### src/rtl/ghr_ckpt_ctrl.sv
// GHR checkpoint controller: in-order checkpoint allocation at predict, in-order retirement at
// resolve, and a one-cycle corrected-GHR restore pulse on an accepted mispredict.
module ghr_ckpt_ctrl #(
  parameter int unsigned GH_W  = 32,
  parameter int unsigned DEPTH = 16,
  parameter int unsigned ID_W  = 4
) (
  input  logic            clk,
  input  logic            rst,
  input  logic            alloc_valid,
  output logic            alloc_ready,
  input  logic [GH_W-1:0] alloc_gh,
  output logic [ID_W-1:0] alloc_id,
  input  logic            resolve_valid,
  input  logic [ID_W-1:0] resolve_id,
  input  logic            resolve_mis,
  input  logic            resolve_taken,
  input  logic            flush,
  output logic            restore_valid,
  output logic [GH_W-1:0] restore_gh,
  output logic [ID_W:0]   count,
  output logic            empty,
  output logic            err
);

  typedef enum logic [0:0] {StRun, StRecover} state_e;

  state_e          state_q, state_d;
  logic [ID_W-1:0] head_q, head_d;
  logic [ID_W-1:0] tail_q, tail_d;
  logic [ID_W:0]   count_q, count_d;
  logic            restore_valid_q, restore_valid_d;
  logic [GH_W-1:0] restore_gh_q, restore_gh_d;
  logic            err_q, err_d;
  logic [GH_W-1:0] snap_q [DEPTH];

  logic alloc_fire;
  logic res_in_run;
  logic res_acc;
  logic res_rej;
  logic res_mis;
  logic snap_we;

  assign alloc_ready = (state_q == StRun) && (count_q < (ID_W+1)'(DEPTH));
  assign alloc_id    = tail_q;
  assign empty       = (count_q == '0);
  assign alloc_fire  = alloc_valid && alloc_ready;

  assign res_in_run = resolve_valid && (state_q == StRun);
  assign res_acc    = res_in_run && (count_q != '0) && (resolve_id == head_q);
  assign res_rej    = res_in_run && !((count_q != '0) && (resolve_id == head_q));
  assign res_mis    = res_acc && resolve_mis;
  // A mispredict squashes everything younger, including a same-cycle allocation.
  assign snap_we    = alloc_fire && !flush && !res_mis;

  always_comb begin
    state_d         = state_q;
    head_d          = head_q;
    tail_d          = tail_q;
    count_d         = count_q;
    restore_valid_d = 1'b0;
    restore_gh_d    = restore_gh_q;
    err_d           = err_q;

    if (flush) begin
      tail_d  = head_q;
      count_d = '0;
      state_d = StRun;
    end else begin
      if (state_q == StRecover) begin
        state_d = StRun;
      end
      if (res_rej) begin
        err_d = 1'b1;
      end
      if (res_mis) begin
        head_d          = head_q + ID_W'(1);
        tail_d          = head_q + ID_W'(1);
        count_d         = '0;
        restore_valid_d = 1'b1;
        restore_gh_d    = {snap_q[head_q][GH_W-2:0], resolve_taken};
        state_d         = StRecover;
      end else begin
        if (res_acc) begin
          head_d = head_q + ID_W'(1);
        end
        if (alloc_fire) begin
          tail_d = tail_q + ID_W'(1);
        end
        if (alloc_fire && !res_acc) begin
          count_d = count_q + (ID_W+1)'(1);
        end else if (res_acc && !alloc_fire) begin
          count_d = count_q - (ID_W+1)'(1);
        end
      end
    end
  end

  always_ff @(posedge clk or posedge rst) begin
    if (rst) begin
      state_q         <= StRun;
      head_q          <= '0;
      tail_q          <= '0;
      count_q         <= '0;
      restore_valid_q <= 1'b0;
      restore_gh_q    <= '0;
      err_q           <= 1'b0;
    end else begin
      state_q         <= state_d;
      head_q          <= head_d;
      tail_q          <= tail_d;
      count_q         <= count_d;
      restore_valid_q <= restore_valid_d;
      restore_gh_q    <= restore_gh_d;
      err_q           <= err_d;
    end
  end

  // Snapshot storage carries no reset; only entries between head and tail are ever read.
  always_ff @(posedge clk) begin
    if (snap_we) begin
      snap_q[tail_q] <= alloc_gh;
    end
  end

  assign restore_valid = restore_valid_q;
  assign restore_gh    = restore_gh_q;
  assign count         = count_q;
  assign err           = err_q;

endmodule

### config.mk
export PLATFORM = asap7
export DESIGN_NAME = ghr_ckpt_ctrl
export DESIGN_NICKNAME = d
export VERILOG_FILES = /design/src/rtl/ghr_ckpt_ctrl.sv
export SDC_FILE = /design/constraint.sdc
export NUM_CORES = 1
export LEC_CHECK = 0
export ABC_CLOCK_PERIOD_IN_PS = 545
export BUFFER_PORTS_ARGS = -buffer_cell BUFx2_ASAP7_75t_R
export CAP_MARGIN = 20
export CORE_ASPECT_RATIO = 0.6
export CORE_MARGIN = 0.75
export CORE_UTILIZATION = 25
export CORNER = WC
export DETAILED_ROUTE_END_ITERATION = 10
export GPL_TIMING_DRIVEN = 0
export PLACE_DENSITY = 0.53
export SLEW_MARGIN = 20
export SYNTH_ARGS = -nofsm -noshare
export SYNTH_HDL_FRONTEND = slang
export SYNTH_SLANG_ARGS = --single-unit
### constraint.sdc
# times in ps, capacitances in fF
create_clock -name clk -period 545 [get_ports clk]
set_clock_uncertainty 5 [all_clocks]
set_input_delay 27.25 -clock clk [delete_from_list [all_inputs] [get_ports clk]]
set_output_delay 27.25 -clock clk [all_outputs]
set_load 5 [all_outputs]
==> flow_metrics.py, run 1 <==
metrics = {
    "outcome": {
        "status": "finished, violations left",
        "violations": "setup timing",
    },
    "timing": {
        "finalSetupViolations": 190,
        "worst_pin_slew_ps": 126,
        "hold_viol_final": 0,
        "relSlewSlack_pct": 60.6,
        "fin_crit_ps": 569,
        "timing.hold.ws_ps": 6.03,
        "fin_ws_ps": -23.9,
        "slew_violations": 0,
        "fmax_mhz": 1760,
        "final.period_utilization_pct": 104,
        "rsz0062_at_grt": "true",
    },
    "die": {
        "dieArea_mm2": 0.00161,
        "initial_core_util_pct": 25.2,
        "pin_count": 88,
        "die_h_um": 31.4,
        "core_area_mm2": 0.00148,
        "fp-row-count": 110,
        "die_w_um": 51.3,
    },
    "clock_tree": {
        "cts-root-buf": "BUFx16f",
        "clkTransAtPathRegs_ps": 25,
        "insertion_delay_ps": 128,
        "cts_buffers": 28,
        "cts_tree": "done",
        "cts_buffer_depth": 3,
        "htreeDepth": 1,
        "clock-sinks": 543,
    },
    "power": {
        "ir_worst_vdd_mv": 3.81,
        "leakage_nw": 6250,
        "power.density_mw_per_mm2": 10300,
    },
    "synthesis": {
        "synth_xor_area_share_pct": 0.517,
        "ys.flop_type": "DFFHQNx1",
        "yosys.area.top_type_share_pct": 38.9,
        "ys_warn_count": 1,
        "synth_area_per_cell_um2": 0.126,
        "synth.area.top_cells": "DFFHQNx1 (39%), NAND2x1 (9.7%), OA211x2 (7.9%)",
        "synth_area_leader_cell": "DFFHQNx1",
        "synthesis.area_um2": 372,
        "synth_cells": 2951,
        "ys_seq_area_share_pct": 43.7,
        "synth-simple-area-share_pct": 23.3,
        "synth_comb_area_leader": "compound AO/OA/AOI/OAI gates",
        "ys_ff_latch": 543,
        "synthAdderAreaFrac_pct": 0.110,
        "async_flop_share_pct": 8.66,
        "synth_cell_types": 33,
        "synth-compound-area-share_pct": 23.3,
    },
    "placed_design": {
        "port_buffers": 85,
        "dp_hpwl_um": 9480,
        "dpl_worst_slack_ps": -143,
        "gp_congestion": 0.608,
    },
    "setup_path": {
        "cp-end-kind": "flop",
        "crit_type": "flop to flop",
        "crit_arrival_ps": 666,
        "path_max_fanout": 10,
        "critPathMaxStageDelay_ps": 87,
        "path_cells": "BUFx6f > XNOR2x2 > OR3x1 > OA21x2 > BUFx12f > BUFx12f > BUFx6f > BUFx12f > NAND2x2 > BUFx6f > OA21x2",
        "cpLargestDelayFamily": "buffers and inverters",
        "cp_data_required_time_ps": 642,
        "crit_start": "head_q[0]$_DFFE_PP0P_",
        "slowest_stage": "DFFASRHQNx1",
        "crit_buf_inv": 6,
        "startpoint_type": "flop",
        "r2r_start": "head_q[0]$_DFFE_PP0P_",
    },
    "route": {
        "avgViaCountPerCell": 8.41,
        "drc": 0,
        "route.m3.wl_um": 4820,
        "m4_length_um": 2370,
        "postRouteAntennaNets": 0,
        "wl_per_cell_um": 3.79,
        "wl_um": 13600,
        "drtIter0Drc": 709,
        "firstDrtPassIters": 4,
        "vias": 30194,
        "wl_m2_um": 6270,
    },
    "global_routing": {
        "grt.overflow.total": 0,
        "track_usage_pct": 9.52,
        "grt_max_degree": 26,
        "grt_pass1_wl_um": 17700,
        "grt_pass1_vias": 23328,
    },
    "cells_and_area": {
        "syn_to_final_growth_pct": 19.6,
        "n_fill_cell": 6666,
        "multi_input_area_um2": 180,
        "drive_gt1_share_pct": 36.8,
        "antennaDiodeCount": 0,
        "num-nets-final": 3339,
        "ff_latch_area_um2": 162,
    },
    "job": {
        "cap_viol_max_count": 0,
    },
    "hold_path": {
        "hp-start": "alloc_gh[26]",
        "hold_path_class": "input port to flop",
    },
}
## sequential cells by signal, summed over array words and instances (netlist names)
| register | cells |
|---|---|
| alloc_id | 4 |
| restore_valid | 1 |
| head_q | 4 |
| count | 5 |
| snap_q | 496 |
| err | 1 |
| restore_gh | 32 |
## layer usage
metal / GRT usage, % / vias to the layer above / part of all wire, %
M7: 0 / - / 0
M6: 0 / 0 / 0.029
M5: 0.722 / 12 / 1.1
M4: 5.86 / 172 / 17
M3: 13.6 / 2451 / 35
M2: 27.4 / 17205 / 46
M1: - / 10354 / -
## metrics by stage
stage	utilization (%)	area (um^2)	power [mW]	cells	TNS, ps
5_1_grt	30.1	445	4.68	3592	-5635
3_3_place_gp	26.3	389	3.54	3358	-21482
6_report	30.1	445	4.57	3592	-2364
3_5_place_dp	26.3	389	3.54	3360	-22198
4_1_cts	28.7	425	4.44	3528	-1087
2_1_floorplan	-	374	3.20	2997	-171
## layout make-up
cell class / count / area share (%)
Tap cell: 276 / 1.81
Tie cell: 47 / 0.462
Clock buffer: 45 / 3.54
Inverter: 304 / 3.06
Timing Repair Buffer: 267 / 5.82
Buffer: 264 / 8.08
Multi-Input combinational cell: 1839 / 40.5
Clock inverter: 7 / 0.256
Sequential cell: 543 / 36.5
## cell usage after synthesis (all sizes together), types with 3 or more instances
master     instances
OAI21              3
NAND2            412
DFFHQN           496
AND4               5
OA211            252
OR3              166
AO32               3
OA21             251
AND2              41
XNOR2              9
AO21             345
INV              304
BUF              264
XOR2               3
OR5                5
AND3              71
AND5               9
NOR2             252
DFFASRHQN         47
## worst register-to-register path, stage delays in order (launching register included)
cell and delay [ps]:
DFFASRHQNx1 87, BUFx6f 36, XNOR2x2 63, OR3x1 59, OA21x2 50, BUFx12f 32
BUFx12f 32, BUFx6f 28, BUFx12f 26, NAND2x2 38, BUFx6f 48, OA21x2 45
## power by group
part / leakage [nW] / total [mW] / internal [mW] / switching (mW)
combinational: 4240 / 1.94 / 1.03 / 0.900
sequential: 1650 / 1.77 / 1.53 / 0.234
clock: 363 / 0.865 / 0.515 / 0.349
total: 6250 / 4.57 / 3.08 / 1.48
## placed cells by master, fill, tap and decap left out, drive strengths merged
cell / n
AND2: 41
AND3: 71
AND4: 5
AND5: 9
AO21: 345
AO222: 1
AO32: 3
AOI21: 1
AOI221: 1
BUF: 576
CKINVDC: 2
DFFASRHQN: 47
DFFHQN: 496
FA: 2
INV: 309
NAND2: 412
NAND3: 2
NOR2: 252
NOR3: 1
OA21: 251
OA211: 252
OAI21: 3
OR2: 2
OR3: 166
OR4: 2
OR5: 5
TIEHI: 47
XNOR2: 9
XOR2: 3
## path summary, 6_finish.rpt
check | end | slack, ps | cells past startpoint
setup / recovery | snap_q[13][4]$_DFFE_PP_ | -24 | 11
hold / removal | snap_q[0][26]$_DFFE_PP_ | 6 | 4
setup reg to reg | snap_q[13][4]$_DFFE_PP_ | -24 | 11
hold reg to reg | snap_q[15][18]$_DFFE_PP_ | 90 | 2
max in group asynchronous | head_q[1]$_DFFE_PP0P_ | 454 | 6
min in group asynchronous | restore_gh[30]$_DFFE_PP0P_ | 22 | 6
## logic make-up after synthesis
family                     count (synthesis)
buffers and inverters                    568
adders and majority gates                  2
xor gates and xnor gates                  12
AOI/OAI and AO/OA                        857
and+or+nand+nor                          968
DFF                                      543
other                                      1
## what timing repair did
action                     CTS  global route
gates resized for setup    282           315
setup buffers               19            46
gates cloned                 9            18
hold endpoints to repair   280             0
setup endpoints to repair  535           500
hold buffers                88             0
pin swaps                   11            29
Power figures use the tool's default switching activity.
==> inputs of run 2 (changes only) <==
- ABC_AREA: not set -> 1
- ABC_CLOCK_PERIOD_IN_PS: 545 -> 470
- PLACE_DENSITY: 0.53 -> 0.52
- clock period: 545 -> 470 ps (I/O delays scaled with it)
==> run 2 against run 1 <==
Compared with the run above:
- the run still ends with setup timing unresolved
- synthesized cell count increased by 24%
- sequential share of layout area decreased by 7.4 points
- register-to-register slack got worse by 89 ps
- critical path type unchanged
- largest power group unchanged
==> flow_metrics.py, run 2 <==
metrics = {
    "outcome": {
        "status": "finished, violations left",
        "violations": "setup timing",
    },
    "synthesis": {
        "synth_area_per_cell_um2": 0.133,
        "synthesis.area_um2": 488,
        "synth_cells": 3664,
        "async_flop_share_pct": 8.66,
        "ys_warn_count": 1,
        "synth_area_leader_cell": "DFFHQNx1",
        "yosys.area.top_type_share_pct": 29.6,
        "synth_common_cells": "INVx1 (590), OAI21x1 (545), DFFHQNx1 (496), NAND3x1 (466), NAND2x1 (399)",
        "synth.area.top_cells": "DFFHQNx1 (30%), NAND3x1 (15%), OAI21x1 (13%)",
        "ys_seq_area_share_pct": 33.3,
        "ys.flop_type": "DFFHQNx1",
        "synth_cell_types": 33,
        "post-synth-top-count-cell": "INVx1",
        "ys_ff_latch": 543,
    },
    "cells_and_area": {
        "num-nets-final": 4041,
        "final_common_cell": "INVx1",
        "largest_reg_flops": 496,
        "final_util_pct": 28.8,
        "postLayoutCellArea_um2": 559,
        "regMostFlops": "snap_q",
        "syn_to_final_growth_pct": 14.5,
        "antennaDiodeCount": 0,
        "n_fill_cell": 8491,
        "fin_cells": 4397,
        "most-common-layout-cells": "INVx1 (585), OAI21x1 (545), DFFHQNx1 (496)",
        "drive_gt1_share_pct": 25.0,
    },
    "die": {
        "die_w_um": 58.5,
        "pin_count": 88,
        "dieArea_mm2": 0.00209,
        "fp-row-count": 126,
        "die_h_um": 35.7,
        "initial_core_util_pct": 25.2,
        "core_area_mm2": 0.00194,
    },
    "clock_tree": {
        "insertion_delay_ps": 132,
        "clock-sinks": 543,
        "cts_tree": "done",
        "htreeDepth": 1,
        "cts_buffers": 29,
        "cts-root-buf": "BUFx16f",
        "cts_buffer_depth": 3,
        "clkTransAtPathRegs_ps": 25,
    },
    "setup_path": {
        "cp-end-kind": "flop",
        "critPathMaxStageDelay_ps": 93,
        "r2r_cells": 15,
        "crit_top_cell": "NAND2x2",
        "cp_data_required_time_ps": 563,
        "crit_type": "flop to flop",
        "path_cells": "BUFx3 > XOR2x2 > NAND2x2 > NOR2x2 > NAND2x2 > OAI21x1 > BUFx6f > NOR2x2 > BUFx6f > NAND2x2 > BUFx12f > BUFx3 > BUFx12f > OAI21x1 > NAND2x2",
        "startpoint_type": "flop",
        "crit_arrival_ps": 676,
        "path_max_fanout": 7,
        "slowest_stage": "DFFASRHQNx1",
    },
    "route": {
        "firstDrtPassIters": 6,
        "drtIter0Drc": 706,
        "wl_m2_um": 8160,
        "m4_length_um": 3480,
        "wl_per_cell_um": 4.23,
        "avgViaCountPerCell": 8.34,
        "route.m3.wl_um": 6720,
        "vias": 36668,
        "drc": 0,
        "wl_um": 18600,
        "postRouteAntennaNets": 0,
    },
    "power": {
        "ir_worst_vdd_mv": 4.37,
        "power.density_mw_per_mm2": 12600,
        "leakage_nw": 6340,
    },
    "placed_design": {
        "place_area_um2": 509,
        "port_buffers": 55,
        "gp_congestion": 0.619,
        "dp_hpwl_um": 13300,
        "dpl.cell_count": 4147,
        "dpl_worst_slack_ps": -255,
    },
    "hold_path": {
        "hold_path_class": "input port to async pin",
    },
    "global_routing": {
        "track_usage_pct": 10.3,
        "grt_pass1_wl_um": 24000,
        "grt.overflow.total": 0,
        "grt_pass1_vias": 29212,
        "grt_max_degree": 25,
    },
    "job": {
        "cap_viol_max_count": 0,
    },
    "timing": {
        "relSlewSlack_pct": 33.4,
        "worst_pin_slew_ps": 213,
        "finalSetupViolations": 540,
        "fin_ws_ps": -113,
        "hold_viol_final": 0,
        "final.period_utilization_pct": 124,
        "slew_violations": 0,
        "fmax_mhz": 1720,
        "fin_crit_ps": 583,
        "rsz0062_at_grt": "true",
        "timing.hold.ws_ps": 9.61,
    },
}
run 2: per-layer routing:
layer	global-route usage, %	share of wire [%]
M3	15.2	36
M4	7.65	19
M6	0	0.25
M5	0.519	0.93
M2	27.8	44
M7	0	0
run 2: layout make-up:
cell class	count	area, um^2	share of cell area (%)
multi-input cells	2166	272	48.7
flip-flops and latches	543	162	29.1
plain buffers	354	40.7	7.28
repair buffers	263	29.0	5.19
inverters	592	26.1	4.66
clock buffers	45	15.0	2.68
well taps	380	11.1	1.98
tie cells	47	2.06	0.368
clock inverters	7	0.569	0.102
run 2: path summary, 6_finish.rpt:
path | start | to | slack (ps)
max | head_q[0]$_DFFE_PP0P_ | snap_q[8][9]$_DFFE_PP_ | -113
min | rst | restore_gh[17]$_DFFE_PP0P_ | 10
max reg2reg | head_q[0]$_DFFE_PP0P_ | snap_q[8][9]$_DFFE_PP_ | -113
min reg2reg | restore_gh[18]$_DFFE_PP0P_ | restore_gh[18]$_DFFE_PP0P_ | 78
max in group asynchronous | rst | restore_gh[7]$_DFFE_PP0P_ | 353
min in group clk | alloc_gh[30] | snap_q[1][30]$_DFFE_PP_ | 12
run 2: critical path: cells and delay by family (launching register included):
kind                   cells  cell delay, ps
buffers and inverters      6             215
AND/OR/NAND/NOR            6             135
flip-flops                 1              93
XOR/XNOR                   1              51
AO/OA/AOI/OAI              2              42
run 2: cell families after synthesis:
group	count (synthesis)	share of synthesized area, %
other	1	0.00896
AOI/OAI and AO/OA	973	23.7
and+or+nand+nor	1177	30.5
adders and majority gates	2	0.0836
buffers and inverters	955	11.9
DFF	543	33.3
xor gates and xnor gates	13	0.433
run 2: power by group:
| group | switching [mW] | internal (mW) |
|---|---|---|
| sequential | 0.186 | 1.93 |
| combinational | 2.63 | 1.34 |
| clock | 0.413 | 0.559 |
| total | 3.23 | 3.82 |
run 2: what timing repair did:
action / in CTS / in global routing
setup buffers: 68 / 15
endpoints found under the hold margin: 244 / 0
hold buffers: 96 / 0
pin swaps: 86 / 53
cloned: 21 / 11
resized for setup: 284 / 99
endpoints found under the setup margin: 540 / 541
run 2: per-stage QoR:
| stage | TNS (ps) | total power [mW] |
|---|---|---|
| detailed placement | -83428 | 5.86 |
| global route | -60664 | 7.23 |
| CTS | -49202 | 6.96 |
| global placement | -82488 | 5.84 |
| floorplan | -29894 | 5.04 |
| finish | -50862 | 7.06 |
==> inputs of run 3 (changes only) <==
- CTS_BUF_LIST: not set -> BUFx8_ASAP7_75t_R
- PLACE_DENSITY: 0.52 -> 0.42
==> run 3 against run 2 <==
Compared with the run above:
- the flow still finishes with violations (setup timing)
- sequential cell count stayed put
- critical path type unchanged
- die area stayed put
- first-iteration DRC count is 0.85% lower
- via count is 0.98% lower
- final cell count is 1.7% higher
- maximum frequency is 2.7% lower
- combinational power hardly changed
- register-to-register slack worse by 16 ps
==> flow_metrics.py, run 3 (same netlist as run 2, synthesis figures left out) <==
metrics = {
    "route": {
        "firstDrtPassIters": 4,
        "postRouteAntennaNets": 0,
        "drc": 0,
        "avgViaCountPerCell": 8.12,
        "wl_um": 19800,
        "vias": 36309,
        "drtIter0Drc": 700,
        "wl_per_cell_um": 4.43,
    },
    "cells_and_area": {
        "n_fill_cell": 8744,
        "antennaDiodeCount": 0,
        "ff_latch_area_um2": 162,
        "final_common_cell": "INVx1",
        "largest_reg_flops": 496,
        "syn_to_final_growth_pct": 14.7,
        "num-nets-final": 4083,
        "multi_input_area_um2": 270,
        "most-common-layout-cells": "INVx1 (617), OAI21x1 (545), DFFHQNx1 (496)",
        "drive_gt1_share_pct": 25.3,
        "regMostFlops": "snap_q",
    },
    "power": {
        "power.density_mw_per_mm2": 12600,
        "leakage_nw": 6320,
        "ir_worst_vdd_mv": 3.62,
    },
    "setup_path": {
        "crit_buf_inv": 4,
        "cp_data_required_time_ps": 591,
        "slowest_stage": "DFFASRHQNx1",
        "startpoint_type": "flop",
        "r2r_cells": 10,
        "path_cells": "BUFx6f > BUFx6f > INVx1 > BUFx2 > AO21x1 > AO21x1 > AND4x1 > NOR2x1 > OAI21x1 > OAI21x1",
        "reg2reg_slack_ps": -129,
        "path_depth": 10,
        "cp-end-kind": "flop",
        "cpLargestDelayFamily": "buffers and inverters",
        "r2r_end": "restore_gh[1]$_DFFE_PP0P_",
        "path_max_fanout": 10,
        "r2r_start": "head_q[1]$_DFFE_PP0P_",
        "crit_type": "flop to flop",
        "critPathMaxStageDelay_ps": 92,
        "crit_arrival_ps": 720,
    },
    "die": {
        "die_h_um": 35.7,
        "dieArea_mm2": 0.00209,
        "initial_core_util_pct": 25.2,
        "core_area_mm2": 0.00194,
        "pin_count": 88,
        "die_w_um": 58.5,
        "fp-row-count": 126,
    },
    "hold_path": {
        "hold_path_class": "input port to flop",
        "min_to": "restore_gh[0]$_DFFE_PP0P_",
        "hp-start": "resolve_taken",
        "hold_depth": 6,
    },
    "timing": {
        "hold_viol_final": 0,
        "fin_crit_ps": 599,
        "fmax_mhz": 1670,
        "tns_ps": -50898,
        "final.period_utilization_pct": 127,
        "finalSetupViolations": 539,
        "worst_pin_slew_ps": 190,
        "rsz0062_at_grt": "true",
        "timing.hold.ws_ps": 12.0,
        "relSlewSlack_pct": 40.6,
        "fin_ws_ps": -129,
        "slew_violations": 0,
    },
    "global_routing": {
        "grt_pass1_wl_um": 25100,
        "track_usage_pct": 10.9,
        "grt.overflow.total": 0,
        "grt_max_degree": 20,
        "grt_pass1_vias": 28965,
    },
    "clock_tree": {
        "cts_tree": "done",
        "clkTransAtPathRegs_ps": 25,
        "insertion_delay_ps": 141,
        "htreeDepth": 3,
        "cts-root-buf": "BUFx8",
        "cts_buffers": 70,
        "cts_buffer_depth": 3,
        "clock-sinks": 543,
    },
    "outcome": {
        "violations": "setup timing",
        "status": "finished, violations left",
    },
    "placed_design": {
        "gp_congestion": 0.603,
        "dp_hpwl_um": 13800,
        "port_buffers": 55,
    },
    "job": {
        "cap_viol_max_count": 0,
    },
}
-- run 3: what timing repair did --
item	in CTS	in global routing
setup buffers	43	49
endpoints found under the setup margin	541	541
gates resized for setup	220	166
hold buffers	84	0
gates cloned	11	21
pin swaps	59	61
hold endpoints to repair	245	0
-- run 3: worst max path at each step --
| stage | from | endpoint |
|---|---|---|
| global route | head_q[0]$_DFFE_PP0P_ | snap_q[11][22]$_DFFE_PP_ |
| finish | head_q[1]$_DFFE_PP0P_ | restore_gh[1]$_DFFE_PP0P_ |
| floorplan | head_q[3]$_DFFE_PP0P_ | count[3]$_DFFE_PP0P_ |
| CTS | head_q[0]$_DFFE_PP0P_ | snap_q[3][17]$_DFFE_PP_ |
| global placement | head_q[0]$_DFFE_PP0P_ | restore_gh[27]$_DFFE_PP0P_ |
| detailed placement | head_q[0]$_DFFE_PP0P_ | restore_gh[27]$_DFFE_PP0P_ |
-- run 3: power by group --
group | internal [mW] | total, mW | leakage (nW) | switching (mW)
registers | 1.93 | 2.11 | 1500 | 0.184
logic | 1.35 | 3.98 | 4500 | 2.63
clock network | 0.512 | 0.950 | 311 | 0.438
total | 3.79 | 7.04 | 6320 | 3.25
-- run 3: per-layer routing --
layer	vias to the layer above	wire, um	GRT usage (%)
M6	0	99	0.348
M7	-	0	0
M5	24	224	0.900
M1	12538	-	-
M4	242	2770	6.66
M3	2256	7250	16.3
M2	21249	9440	30.1
-- run 3: final cells by class --
type / count / area share [%]
Buffer: 354 / 7.18
Tap cell: 380 / 1.98
Sequential cell: 543 / 29.0
Inverter: 592 / 4.65
Multi-Input combinational cell: 2165 / 48.2
Clock buffer: 89 / 2.78
Clock inverter: 36 / 0.312
Timing Repair Buffer: 265 / 5.48
Tie cell: 47 / 0.367
-- run 3: worst register-to-register path: stages (launching register included) --
cell and delay [ps]:
DFFASRHQNx1 92, BUFx6f 36, BUFx6f 32, INVx1 60, BUFx2 92, AO21x1 47, AO21x1 25, AND4x1 50
NOR2x1 57, OAI21x1 59, OAI21x1 29
-- run 3: per-stage QoR --
stage	util [%]	std cells	setup WS [ps]	cell area, um^2	total power, mW
2_1_floorplan	-	3710	-73.1	494	5.04
3_5_place_dp	26.3	4147	-283	509	5.90
3_3_place_gp	26.2	4145	-284	509	5.90
4_1_cts	28.1	4407	-123	545	6.93
6_report	28.9	4471	-129	560	7.04
5_1_grt	28.9	4471	-137	560	7.26
